`config.mk`:
```
export PLATFORM = ihp-sg13g2
export DESIGN_NAME = seq_arith_unit
export DESIGN_NICKNAME = d
export VERILOG_FILES = /design/src/rtl/arith_pkg.sv /design/src/rtl/seq_muldiv_core.sv /design/src/rtl/seq_arith_unit.sv
export SDC_FILE = /design/constraint.sdc
export NUM_CORES = 1
export LEC_CHECK = 0
export ABC_AREA = 1
export BUFFER_PORTS_ARGS = -buffer_cell sg13g2_buf_2
export CAP_MARGIN = 10
export CORE_MARGIN = 25
export CORE_UTILIZATION = 60
export DETAILED_ROUTE_END_ITERATION = 6
export PLACE_DENSITY = 0.89
export REMOVE_ABC_BUFFERS = 1
export SLEW_MARGIN = 15
export SYNTH_ARGS = -nofsm -noshare
export SYNTH_HDL_FRONTEND = slang
export SYNTH_SLANG_ARGS = --single-unit
```
`constraint.sdc`:
```
create_clock -name clk -period 2.2 [get_ports clk]
set_input_delay 0 -clock clk [delete_from_list [all_inputs] [get_ports clk]]
set_output_delay 0 -clock clk [all_outputs]
set_load 0.005 [all_outputs]
```
`src/rtl/arith_pkg.sv`:
```
// Opcode and FSM state encodings shared by the arithmetic unit and the control unit.
package arith_pkg;

   localparam logic [1:0] OP_ADD = 2'b00;
   localparam logic [1:0] OP_SUB = 2'b01;
   localparam logic [1:0] OP_DIV = 2'b10;
   localparam logic [1:0] OP_MUL = 2'b11;

   typedef enum logic [1:0] {
      IDLE = 2'b00,
      CALC = 2'b01,
      DONE = 2'b10
   } state_t;

endpackage

```
`src/rtl/seq_muldiv_core.sv`:
```
// Iterative unsigned engine: shift-add multiply or restoring divide, one bit per cycle.
module seq_muldiv_core #(
   parameter int WIDTH = 8
) (
   input  logic             clk,
   input  logic             rst,
   input  logic             start,
   input  logic             is_div,
   input  logic [WIDTH-1:0] a,
   input  logic [WIDTH-1:0] b,
   output logic             done,
   output logic [WIDTH-1:0] hi,
   output logic [WIDTH-1:0] lo
);

   localparam int CNT_W = $clog2(WIDTH) + 1;

   logic             run_q, run_d;
   logic [CNT_W-1:0] cnt_q, cnt_d;
   logic             div_q;
   logic [WIDTH-1:0] hi_q, lo_q, b_q;
   logic [WIDTH:0]   mul_sum;
   logic [WIDTH+1:0] div_diff;
   logic [WIDTH-1:0] step_hi, step_lo;

   // hi_q holds the partial product high half (MUL) or running remainder (DIV);
   // lo_q holds the remaining multiplier bits (MUL) or dividend/quotient (DIV).
   always_comb begin
      mul_sum  = {1'b0, hi_q} + (lo_q[0] ? {1'b0, b_q} : {(WIDTH+1){1'b0}});
      div_diff = {1'b0, hi_q, lo_q[WIDTH-1]} - {2'b00, b_q};
      if (div_q) begin
         step_hi = div_diff[WIDTH+1] ? {hi_q[WIDTH-2:0], lo_q[WIDTH-1]} : div_diff[WIDTH-1:0];
         step_lo = {lo_q[WIDTH-2:0], ~div_diff[WIDTH+1]};
      end else begin
         step_hi = mul_sum[WIDTH:1];
         step_lo = {mul_sum[0], lo_q[WIDTH-1:1]};
      end
   end

   always_comb begin
      run_d = run_q;
      cnt_d = cnt_q;
      if (start) begin
         run_d = 1'b1;
         cnt_d = '0;
      end else if (run_q) begin
         cnt_d = cnt_q + 1'b1;
         if (cnt_q == CNT_W'(WIDTH - 1)) run_d = 1'b0;
      end
   end

   // done flags the final iteration; hi/lo carry that iteration's result so the
   // caller can register it on the same edge.
   assign done = run_q && (cnt_q == CNT_W'(WIDTH - 1));
   assign hi   = step_hi;
   assign lo   = step_lo;

   always_ff @(posedge clk or negedge rst) begin
      if (!rst) begin
         run_q <= 1'b0;
         cnt_q <= '0;
      end else begin
         run_q <= run_d;
         cnt_q <= cnt_d;
      end
   end

   always_ff @(posedge clk) begin
      if (start) begin
         hi_q  <= '0;
         lo_q  <= a;
         b_q   <= b;
         div_q <= is_div;
      end else if (run_q) begin
         hi_q  <= step_hi;
         lo_q  <= step_lo;
      end
   end

endmodule

```
`src/rtl/seq_arith_unit.sv`:
```
// Handshaked ADD/SUB/DIV/MUL unit: 1-cycle ADD/SUB, WIDTH-cycle iterative MUL/DIV.
module seq_arith_unit
   import arith_pkg::*;
#(
   parameter int WIDTH = 8
) (
   input  logic             clk,
   input  logic             rst,
   input  logic             in_valid,
   output logic             in_ready,
   input  logic [1:0]       op,
   input  logic [WIDTH-1:0] a,
   input  logic [WIDTH-1:0] b,
   output logic             out_valid,
   input  logic             out_ready,
   output logic [WIDTH-1:0] result_lo,
   output logic [WIDTH-1:0] result_hi,
   output logic             carry,
   output logic             zero,
   output logic             dbz,
   output logic             busy
);

   state_t           state_q, state_d;
   logic [WIDTH-1:0] lo_q, lo_d, hi_q, hi_d;
   logic             carry_q, carry_d, zero_q, zero_d, dbz_q, dbz_d;
   logic             accept, b_is_zero, core_start, core_done;
   logic [WIDTH-1:0] core_hi, core_lo;
   logic [WIDTH:0]   add_full, sub_full;

   assign accept     = in_valid && (state_q == IDLE);
   assign b_is_zero  = (b == '0);
   assign core_start = accept && ((op == OP_MUL) || ((op == OP_DIV) && !b_is_zero));
   assign add_full   = {1'b0, a} + {1'b0, b};
   assign sub_full   = {1'b0, a} - {1'b0, b};

   seq_muldiv_core #(.WIDTH(WIDTH)) u_core (
      .clk    (clk),
      .rst    (rst),
      .start  (core_start),
      .is_div (op == OP_DIV),
      .a      (a),
      .b      (b),
      .done   (core_done),
      .hi     (core_hi),
      .lo     (core_lo)
   );

   always_comb begin
      state_d = state_q;
      lo_d    = lo_q;
      hi_d    = hi_q;
      carry_d = carry_q;
      zero_d  = zero_q;
      dbz_d   = dbz_q;
      case (state_q)
         IDLE: begin
            if (accept) begin
               case (op)
                  OP_ADD: begin
                     lo_d    = add_full[WIDTH-1:0];
                     hi_d    = '0;
                     carry_d = add_full[WIDTH];
                     zero_d  = (add_full[WIDTH-1:0] == '0);
                     state_d = DONE;
                  end
                  OP_SUB: begin
                     lo_d    = sub_full[WIDTH-1:0];
                     hi_d    = '0;
                     carry_d = sub_full[WIDTH];
                     zero_d  = (sub_full[WIDTH-1:0] == '0);
                     state_d = DONE;
                  end
                  OP_DIV: begin
                     if (b_is_zero) begin
                        lo_d    = '1;
                        hi_d    = a;
                        carry_d = 1'b0;
                        zero_d  = 1'b0;
                        dbz_d   = 1'b1;
                        state_d = DONE;
                     end else begin
                        state_d = CALC;
                     end
                  end
                  default: state_d = CALC;
               endcase
            end
         end
         CALC: begin
            if (core_done) begin
               lo_d    = core_lo;
               hi_d    = core_hi;
               carry_d = 1'b0;
               zero_d  = ({core_hi, core_lo} == '0);
               dbz_d   = 1'b0;
               state_d = DONE;
            end
         end
         DONE: begin
            // Result and flags are only meaningful while out_valid is high.
            if (out_ready) begin
               lo_d    = '0;
               hi_d    = '0;
               carry_d = 1'b0;
               zero_d  = 1'b0;
               dbz_d   = 1'b0;
               state_d = IDLE;
            end
         end
         default: state_d = IDLE;
      endcase
   end

   always_ff @(posedge clk or negedge rst) begin
      if (!rst) begin
         state_q <= IDLE;
         lo_q    <= '0;
         hi_q    <= '0;
         carry_q <= 1'b0;
         zero_q  <= 1'b0;
         dbz_q   <= 1'b0;
      end else begin
         state_q <= state_d;
         lo_q    <= lo_d;
         hi_q    <= hi_d;
         carry_q <= carry_d;
         zero_q  <= zero_d;
         dbz_q   <= dbz_d;
      end
   end

   assign in_ready  = (state_q == IDLE);
   assign out_valid = (state_q == DONE);
   assign busy      = (state_q != IDLE);
   assign result_lo = lo_q;
   assign result_hi = hi_q;
   assign carry     = carry_q;
   assign zero      = zero_q;
   assign dbz       = dbz_q;

endmodule

```
==> results of run 1 <==
==> flip-flops by register name (all words and copies together), names as in the netlist <==
name and count:
state_q 2, u_core.cnt_q 4, carry 1, result_hi 8, u_core.b_q 8, zero 1, u_core.div_q 1, result_lo 8
dbz 1, u_core.lo_q 8, u_core.hi_q 8, u_core.run_q 1
==> layout make-up <==
type	instances	area (µm²)	share of cell area, %
multi-input cells	389	3622	46.74
flip-flops and latches	51	2498	32.25
inverters	74	417.3	5.386
clock buffers	9	130.6	1.686
tie cells	25	181.4	2.342
clock inverters	5	27.22	0.3513
repair buffers	87	870.9	11.24
==> layout by cell type (no fill, tap or decap) <==
cell	synthesis	layout
buf_4	1	10
dlygate4sd3_1	0	17
tiehi	1	25
inv_2	5	5
nor2_2	4	4
nand2b_2	1	1
dfrbpq_1	51	51
nand2_2	31	31
nand4_1	2	2
a21o_1	1	1
buf_1	13	26
xor2_1	12	12
xnor2_1	19	19
nor2_1	36	36
nor3_2	1	1
a22oi_1	18	18
and2_1	1	1
or2_1	1	1
nor2b_1	14	14
mux2_1	1	1
nand3_1	30	30
buf_2	2	43
inv_1	68	73
o21ai_1	59	59
a21oi_2	3	3
nor3_1	8	8
nand2b_1	9	9
nor4_1	3	3
a21oi_1	39	39
nand2_1	93	93
inv_4	1	1
nor2b_2	3	3
==> kinds of logic after synthesis <==
group,after synthesis,share of synthesized area [%]
AOI/OAI and AO/OA,120,16.98
xor gates and xnor gates,31,6.698
buffers and inverters,92,8.805
DFF,51,37.19
muxes,1,0.2701
other,1,0.1080
and+or+nand+nor,237,29.95
==> metal layers <==
layer	track usage, %	vias up	wire, µm	part of all wire, %
Metal5	0	-	20	0.13
Metal4	0.7949	2	1381	9.2
Metal3	11.98	223	5931	39
Metal2	22.94	1725	7712	51
Metal1	-	1942	-	-
==> power groups by stage <==
stage / Combinational (µW) / Clock, µW / Sequential [µW]
after floorplan: 1450 / 0 / 2080
after global placement: 2050 / 0 / 2100
after detailed placement: 2120 / 0 / 2120
after CTS: 2160 / 383 / 2100
after global routing: 2500 / 423 / 2140
final: 2240 / 374 / 2100
==> stage by stage <==
step                      cell area (µm²)  worst slack [ns]  instances  utilization, %  hold slack [ns]
after floorplan                      6719            0.3507        539               -          0.09701
after detailed placement             7276            0.2126        605           67.82           0.2080
after CTS                            7662            0.1669        633           71.42        0.0008797
final                                7747            0.2552        640           72.21          0.01579
after global routing                 7747            0.1226        640           72.21         0.006243
after global placement               7276            0.3089        605           67.82           0.2022
==> path summary, 6_finish.rpt <==
| kind | from | to | slack (ns) |
|---|---|---|---|
| worst max-delay path | b[1] | zero | 0.26 |
| worst min-delay path | op[0] | u_core.div_q | 0.02 |
| worst max register to register | u_core.lo_q[0] | zero | 0.26 |
| worst min register to register | result_lo[6] | result_lo[6] | 0.30 |
| max in group asynchronous | rst | result_hi[1] | 1.32 |
| min in group asynchronous | rst | carry | 0.32 |
==> critical path: cells and delay by family <==
family / cells / cell delay, ns
xor+xnor: 2 / 0.30
buf+inv: 2 / 0.48
compound gates: 6 / 0.67
simple gates: 9 / 0.63
==> timing repair <==
item	4_1_cts	5_1_grt
gates resized for setup	0	0
hold buffers	14	3
setup endpoints to repair	0	1
endpoints found under the hold margin	17	3
setup buffers	0	4
==> results.sh, run 1 <==
export IMPL_grt_pass1_vias=3730
export IMPL_vias_per_cell=6.081
export IMPL_fmax_mhz=514.2
export IMPL_setup_violations=0
export IMPL_grt_ovfl_total=0
export IMPL_yosys_top_cells_area="dfrbpq_1 (37%), nand2_1 (10%), o21ai_1 (8.0%)"
export IMPL_ant_nets=0
export IMPL_hpwl_um=12010
export IMPL_layout_drive_gt1_share_pct=15.94
export IMPL_syn_area_mm2=0.006719
export IMPL_swShare_pct=38.39
export IMPL_tightest_slew_ns=0.4059
export IMPL_cts_buffers_inserted=9
export IMPL_finalWirelength_um=15050
export IMPL_cts_root_buf="buf_4"
export IMPL_max_stage_delay_ns=0.36
export IMPL_gp_routability_congestion=0.4980
export IMPL_synth_area_per_cell_um2=12.61
export IMPL_path_class="in -> reg"
export IMPL_slew_headroom_pct=83.81
export IMPL_coreArea_mm2=0.01073
export IMPL_p_comb_share_pct=47.5
export IMPL_synth_top_area_share_pct=37.19
export IMPL_synth_distinct_cells=32
export IMPL_via_count=3892
export IMPL_drt_pass1_iter_count=4
export IMPL_crit_arrival_ns=2.07
export IMPL_slew_violations=0
export IMPL_drt_initial_drc_count=348
export IMPL_power_frac_clock_pct=7.9
export IMPL_min_delay_path_depth=4
export IMPL_cp_cell_sequence="dlygate4sd3_1 -> buf_2 -> xnor2_1 -> o21ai_1 -> nand2b_1 -> o21ai_1 -> nand2b_2 -> o21ai_1 -> nand2_1 -> o21ai_1 -> nand2_2 -> o21ai_1 -> nand2_2 -> nand2_2 -> xnor2_1 -> nand2_1 -> a21oi_2 -> nor2b_2 -> nand2_2"
export IMPL_num_rows=27
export IMPL_clk_latency_ns=0.24
export IMPL_finalHoldViolCount=0
export IMPL_setup_tns_final_ns=0
export IMPL_yosysWarnings=1
export IMPL_cp_slowest_cell="dlygate4sd3_1"
export IMPL_min_period_ns=1.945
export IMPL_grt_first_pass_wirelength_um=23690
export IMPL_antenna_found_initial=0
export IMPL_grt_max_degree=9
export IMPL_reg2reg_depth=18
export IMPL_cts_max_path_buffers=2
export IMPL_area_growth_syn_to_layout_pct=15.31
export IMPL_worstSetupEndpointType="flop"
export IMPL_taps=0
export IMPL_synth_most_common_cell="nand2_1"
export IMPL_finalPower_uw=4714
export IMPL_post_synth_top_area_cell="dfrbpq_1"
export IMPL_cp_start_kind="primary input"
export IMPL_ios=44
export IMPL_htree_levels=3
export IMPL_finalClockSkew_ns=0.007662
export IMPL_num_antenna_cells=0
export IMPL_cts_tree="built"
export IMPL_ir_worst_vdd_uv=6234
export IMPL_period_share_pct=88.40
export IMPL_synth_common_cells="nand2_1 (93), inv_1 (68), o21ai_1 (59), dfrbpq_1 (51), a21oi_1 (39)"
export IMPL_crit_required_ns=2.32
export IMPL_power_per_cell_area_mw_per_mm2=608.5
export IMPL_clk_pin_slew_ns=0.05
export IMPL_p_seq_share_pct=44.6
export IMPL_internal_power_uw=2904
export IMPL_wl_per_cell_um=23.51
export IMPL_gr_usage_all_layers_pct=8.582
export IMPL_maxCapViolations=0
export IMPL_grt_setup_unrepaired="false"
export IMPL_crit_top_cell="o21ai_1"
export IMPL_drc=0
export IMPL_synthCells=533
export IMPL_netSwitchingPower_uw=1810
export IMPL_fillers=514
export IMPL_ys_seq_elements=51
export IMPL_drv_fanout=0
export IMPL_die_y_um=155.8
export IMPL_die_area_mm2=0.02428
export IMPL_ys_seq_area_share_pct=37.19
export IMPL_hp_class="in -> reg"
export IMPL_cts_sinks=51
export IMPL_start_util_pct=62.62
export IMPL_worst_path_max_fanout=5
export IMPL_outcome="completed"
export IMPL_num_nets_final=659
export IMPL_die_w_um=155.8
export IMPL_portBuffers=43
export IMPL_synth_ff_type="dfrbpq_1"
export IMPL_p_leak_uw=0.2317
Power figures use the tool's default switching activity.
==> inputs of run 2 (changes only) <==
--- a/config.mk
+++ b/config.mk
@@ -9,9 +9,10 @@
 export BUFFER_PORTS_ARGS = -buffer_cell sg13g2_buf_2
 export CAP_MARGIN = 10
 export CORE_MARGIN = 25
-export CORE_UTILIZATION = 60
+export CORE_UTILIZATION = 65
+export CTS_CLUSTER_DIAMETER = 80
 export DETAILED_ROUTE_END_ITERATION = 6
-export PLACE_DENSITY = 0.89
+export PLACE_DENSITY = 0.95
 export REMOVE_ABC_BUFFERS = 1
 export SLEW_MARGIN = 15
 export SYNTH_ARGS = -nofsm -noshare
==> constraint.sdc (replaced) <==
create_clock -name clk -period 2.3 [get_ports clk]
set_input_delay 0 -clock clk [delete_from_list [all_inputs] [get_ports clk]]
set_output_delay 0 -clock clk [all_outputs]
set_load 0.005 [all_outputs]
==> run 2 against run 1 <==
  * Wire length down 3.0%
  * Worst setup slack worse by 0.0075 ns
  * Largest cell class unchanged
  * Critical endpoint unchanged
  * Largest power group unchanged
  * Clock power is 6.4% lower
  * Count of clock-buffer cells in the layout stayed put
  * Highest routed layer unchanged
  * Global-route usage increased by 0.081 points
  * Via count rose by 0.18%
  * Hold slack gained 0.0074 ns
  * Design area is 1.4% lower
  * Register-to-register slack is essentially flat
  * Critical path type is now reg -> reg
  * Die area is 5.3% lower
  * Cell count decreased by 1.3%
==> results.sh, run 2 (synthesized netlist as in run 1, its figures left out) <==
export IMPL_mostFrequentLayoutCells="nand2_1 (93), inv_1 (73), o21ai_1 (59)"
export IMPL_cp_buffers_inverters=1
export IMPL_grt_ovfl_total=0
export IMPL_start_util_pct=67.82
export IMPL_die_y_um=151.7
export IMPL_cp_start_kind="flop"
export IMPL_fillers=451
export IMPL_fin_area_mm2=0.007637
export IMPL_cts_sinks=51
export IMPL_tightest_slew_ns=0.4238
export IMPL_final_common_cell="nand2_1"
export IMPL_worstHoldStart="b[2]"
export IMPL_taps=0
export IMPL_grt_max_degree=9
export IMPL_period_share_pct=89.23
export IMPL_crit_arrival_ns=2.17
export IMPL_slew_headroom_pct=83.10
export IMPL_ir_worst_vdd_uv=6002
export IMPL_min_period_ns=2.052
export IMPL_place_area_mm2=0.007283
export IMPL_max_stage_delay_ns=0.28
export IMPL_cts_buffers_inserted=9
export IMPL_antenna_found_initial=0
export IMPL_timing_rr_start="u_core.hi_q[0]"
export IMPL_gp_routability_congestion=0.4932
export IMPL_cp_cell_sequence="inv_4 -> nand2_2 -> a21oi_2 -> nand2_2 -> nand3_1 -> nand2_2 -> nand2_1 -> nand2_2 -> nand2_2 -> nand3_1 -> nand3_1 -> nand3_1 -> nor2_2 -> nand2_1 -> nand3_1 -> nand2_1 -> nor2_1 -> nand3_1 -> nand2_2"
export IMPL_cts_setup_buffers=0
export IMPL_worstSetupEndpointType="flop"
export IMPL_gr_usage_all_layers_pct=8.663
export IMPL_finalHoldViolCount=0
export IMPL_num_rows=26
export IMPL_outcome="completed"
export IMPL_area_growth_syn_to_layout_pct=13.66
export IMPL_hold_slack_ns=0.02317
export IMPL_portBuffers=43
export IMPL_hp_class="in -> reg"
export IMPL_layout_drive_gt1_share_pct=15.98
export IMPL_die_area_mm2=0.02300
export IMPL_drc=0
export IMPL_vias_per_cell=6.169
export IMPL_crit_family="simple AND/OR/NAND/NOR gates"
export IMPL_cts_tree="built"
export IMPL_slew_violations=0
export IMPL_drt_pass1_iter_count=4
export IMPL_coreArea_mm2=0.009907
export IMPL_clk_latency_ns=0.23
export IMPL_drt_initial_drc_count=359
export IMPL_cp_slowest_cell="nand3_1"
export IMPL_finalClockSkew_ns=0.004490
export IMPL_clk_pin_slew_ns=0.05
export IMPL_grt_pass1_vias=3688
export IMPL_drv_fanout=0
export IMPL_cts_resized=0
export IMPL_finalWirelength_um=14590
export IMPL_worst_path_max_fanout=7
export IMPL_critical_path_startpoint="u_core.hi_q[0]"
export IMPL_setup_tns_final_ns=0
export IMPL_grt_setup_unrepaired="false"
export IMPL_num_antenna_cells=0
export IMPL_ios=44
export IMPL_num_nets_final=651
export IMPL_die_w_um=151.7
export IMPL_cts_max_path_buffers=2
export IMPL_ant_nets=0
export IMPL_p_leak_uw=0.1872
export IMPL_hpwl_um=11960
export IMPL_wl_per_cell_um=23.09
export IMPL_fmax_mhz=487.3
export IMPL_htree_levels=3
export IMPL_maxCapViolations=0
export IMPL_path_class="reg -> reg"
export IMPL_power_per_cell_area_mw_per_mm2=581.1
export IMPL_crit_required_ns=2.42
export IMPL_grt_first_pass_wirelength_um=23460
export IMPL_setup_violations=0
export IMPL_finalPower_uw=4438
export IMPL_cts_root_buf="buf_4"
export IMPL_via_count=3899
run 2: cell type report:
cell class	instances	area [µm²]	area share (%)
clock buffer	9	130.6	1.711
clock inverter	5	27.22	0.3564
inverter	74	417.3	5.464
multi-input combinational	389	3622	47.42
sequential	51	2498	32.72
tie	25	181.4	2.376
timing repair buffer	79	760.2	9.955
run 2: power by group:
part | internal, µW | switching, µW | total [µW]
Combinational | 795 | 1280 | 2080
Clock | 151 | 199 | 350
Sequential | 1790 | 221 | 2010
run 2: path summary, 6_finish.rpt:
path / endpoint / slack [ns] / cells after the start
setup reg to reg: zero / 0.25 / 19
setup / recovery: zero / 0.25 / 19
min in group asynchronous: u_core.cnt_q[3] / 0.36 / 2
hold / removal: u_core.b_q[2] / 0.02 / 3
hold reg to reg: result_lo[6] / 0.30 / 2
max in group asynchronous: result_hi[4] / 1.63 / 3
run 2: metal layers:
| layer | routed length [µm] | GRT usage [%] |
|---|---|---|
| Metal5 | 2 | 0 |
| Metal3 | 5974 | 12.55 |
| Metal2 | 7459 | 23.11 |
| Metal4 | 1154 | 0.2325 |
run 2: through the flow:
step,std cells,worst slack [ns],utilization (%)
finish,632,0.2477,77.09
detailed placement,606,0.3034,73.52
CTS,632,0.2846,77.09
floorplan,539,0.4507,-
global placement,606,0.4001,73.52
global route,632,0.07430,77.09
run 2: worst min-delay path: stages:
cell	delay (ns)
buf_2	0.08
nand2_1	0.07
o21ai_1	0.06
run 2: timing repair:
action / 4_1_cts / 5_1_grt
endpoints found under the setup margin: 0 / 0
hold buffers: 12 / 0
endpoints found under the hold margin: 16 / 0
==> inputs of run 3 (changes only) <==
--- a/config.mk
+++ b/config.mk
@@ -12,6 +12,7 @@
 export CORE_UTILIZATION = 65
 export CTS_CLUSTER_DIAMETER = 80
 export DETAILED_ROUTE_END_ITERATION = 6
+export MAX_ROUTING_LAYER = Metal4
 export PLACE_DENSITY = 0.95
 export REMOVE_ABC_BUFFERS = 1
 export SLEW_MARGIN = 15
==> run 3 against run 2 <==
  * Sequential power about the same
  * Critical path type unchanged
  * Non-clock buffer count is the same
  * Highest routed layer is now Metal4
  * Largest power group unchanged
  * Power increased by 0.17%
  * Die area stayed put
  * Fmax fell by 0.25%
  * Critical endpoint unchanged
  * Core utilization stayed put
  * Register-to-register slack barely moved
==> results.sh, run 3 (synthesized netlist as in run 1, its figures left out) <==
export IMPL_clk_latency_ns=0.24
export IMPL_cts_resized=0
export IMPL_ir_worst_vdd_uv=6003
export IMPL_timing_rr_start="u_core.hi_q[0]"
export IMPL_cts_sinks=51
export IMPL_period_share_pct=89.45
export IMPL_vias_per_cell=6.207
export IMPL_cts_buffers_inserted=9
export IMPL_dr_wl_metal3_um=5946
export IMPL_drt_initial_drc_count=390
export IMPL_area_growth_syn_to_layout_pct=13.66
export IMPL_worstSetupEndpointType="flop"
export IMPL_hp_class="in -> reg"
export IMPL_cts_setup_buffers=0
export IMPL_fmax_mhz=486.0
export IMPL_slew_violations=0
export IMPL_cp_slowest_cell="nand3_1"
export IMPL_r2r_end="zero"
export IMPL_start_util_pct=67.82
export IMPL_taps=0
export IMPL_crit_arrival_ns=2.18
export IMPL_finalClockSkew_ns=0.005389
export IMPL_cts_max_path_buffers=2
export IMPL_via_count=3923
export IMPL_grt_ovfl_total=0
export IMPL_critical_path_startpoint="u_core.hi_q[0]"
export IMPL_reg2reg_depth=19
export IMPL_p_comb_share_pct=46.8
export IMPL_worst_path_max_fanout=7
export IMPL_die_w_um=151.7
export IMPL_cts_root_buf="buf_4"
export IMPL_finalPower_uw=4445
export IMPL_swShare_pct=38.41
export IMPL_drc=0
export IMPL_tightest_slew_ns=0.4284
export IMPL_setup_tns_final_ns=0
export IMPL_num_nets_final=651
export IMPL_internal_power_uw=2737
export IMPL_cp_cell_sequence="inv_4 -> nand2_2 -> a21oi_2 -> nand2_2 -> nand3_1 -> nand2_2 -> nand2_1 -> nand2_2 -> nand2_2 -> nand3_1 -> nand3_1 -> nand3_1 -> nor2_2 -> nand2_1 -> nand3_1 -> nand2_1 -> nor2_1 -> nand3_1 -> nand2_2"
export IMPL_p_seq_share_pct=45.3
export IMPL_mostFrequentLayoutCells="nand2_1 (93), inv_1 (73), o21ai_1 (59)"
export IMPL_max_stage_delay_ns=0.28
export IMPL_drt_pass1_iter_count=5
export IMPL_setup_violations=0
export IMPL_gp_routability_congestion=0.6116
export IMPL_die_y_um=151.7
export IMPL_fillers=451
export IMPL_dp_cells=606
export IMPL_grt_first_pass_wirelength_um=23490
export IMPL_maxCapViolations=0
export IMPL_num_rows=26
export IMPL_coreArea_mm2=0.009907
export IMPL_drv_fanout=0
export IMPL_instances_no_fill=632
export IMPL_power_per_cell_area_mw_per_mm2=582.1
export IMPL_finalHoldViolCount=0
export IMPL_die_area_mm2=0.02300
export IMPL_hold_slack_ns=0.01737
export IMPL_finalWirelength_um=14640
export IMPL_cp_buffers_inverters=1
export IMPL_path_class="reg -> reg"
export IMPL_worstHoldStart="a[2]"
export IMPL_cts_tree="built"
export IMPL_p_leak_uw=0.1872
export IMPL_netSwitchingPower_uw=1708
export IMPL_outcome="completed"
export IMPL_portBuffers=43
export IMPL_fin_util_pct=77.09
export IMPL_layout_drive_gt1_share_pct=15.98
export IMPL_grt_setup_unrepaired="false"
export IMPL_hpwl_um=11960
export IMPL_ant_nets=0
export IMPL_grt_max_degree=9
export IMPL_power_frac_clock_pct=7.9
export IMPL_antenna_found_initial=0
export IMPL_clk_pin_slew_ns=0.05
export IMPL_slew_headroom_pct=82.92
export IMPL_crit_required_ns=2.42
export IMPL_final_common_cell="nand2_1"
export IMPL_min_delay_path_depth=3
export IMPL_ff2ff_setup_slack_ns=0.24
export IMPL_ios=44
export IMPL_cp_start_kind="flop"
export IMPL_grt_pass1_vias=3719
export IMPL_num_antenna_cells=0
export IMPL_metal2_length_um=7384
export IMPL_gr_usage_all_layers_pct=12.00
export IMPL_hold_end="u_core.lo_q[2]"
export IMPL_min_period_ns=2.057
export IMPL_wl_metal4_um=1313
export IMPL_wl_per_cell_um=23.17
export IMPL_htree_levels=3
export IMPL_crit_family="simple AND/OR/NAND/NOR gates"
run 3: area by class of cell:
| class | instances | area, µm² | share of cell area (%) |
|---|---|---|---|
| inverters | 74 | 417.3 | 5.464 |
| tie cells | 25 | 181.4 | 2.376 |
| clock inverters | 5 | 27.22 | 0.3564 |
| clock buffers | 9 | 130.6 | 1.711 |
| multi-input cells | 389 | 3622 | 47.42 |
| repair buffers | 79 | 760.2 | 9.955 |
| flip-flops and latches | 51 | 2498 | 32.72 |
run 3: worst max path at each step:
stage                      to  slack [ns]  cells past startpoint
2_1_floorplan  u_core.hi_q[0]        0.45                      6
3_3_place_gp             zero        0.40                     18
3_5_place_dp             zero        0.30                     18
4_1_cts                  zero        0.28                     18
5_1_grt                  zero        0.07                     18
6_report                 zero        0.24                     19
run 3: through the flow:
step	setup WS [ns]	area (µm²)
after global placement	0.4001	7283
after CTS	0.2846	7637
after detailed placement	0.3034	7283
after global routing	0.07380	7637
after floorplan	0.4507	6719
final	0.2426	7637
run 3: tightest hold or removal path, stage by stage:
cell     delay [ns]
buf_2          0.08
a22oi_1        0.09
o21ai_1        0.05
run 3: per-layer routing:
layer / part of all wire [%] / global-route usage (%) / up-vias
Metal1: - / - / 1928
Metal4: 9.0 / 0.3681 / 0
Metal3: 41 / 12.57 / 231
Metal5: 0 / - / -
Metal2: 50 / 22.90 / 1764
run 3: power by group through the flow:
stage / registers [µW] / logic [µW] / clock network, µW
finish: 2010 / 2080 / 352
detailed placement: 2030 / 2020 / 0
global placement: 2010 / 1950 / 0
global route: 2050 / 2320 / 392
floorplan: 1990 / 1380 / 0
CTS: 2010 / 2050 / 357
run 3: what timing repair did:
action                                  CTS  global route
endpoints found under the setup margin    0             0
hold buffers                             12             0
endpoints found under the hold margin    16             0
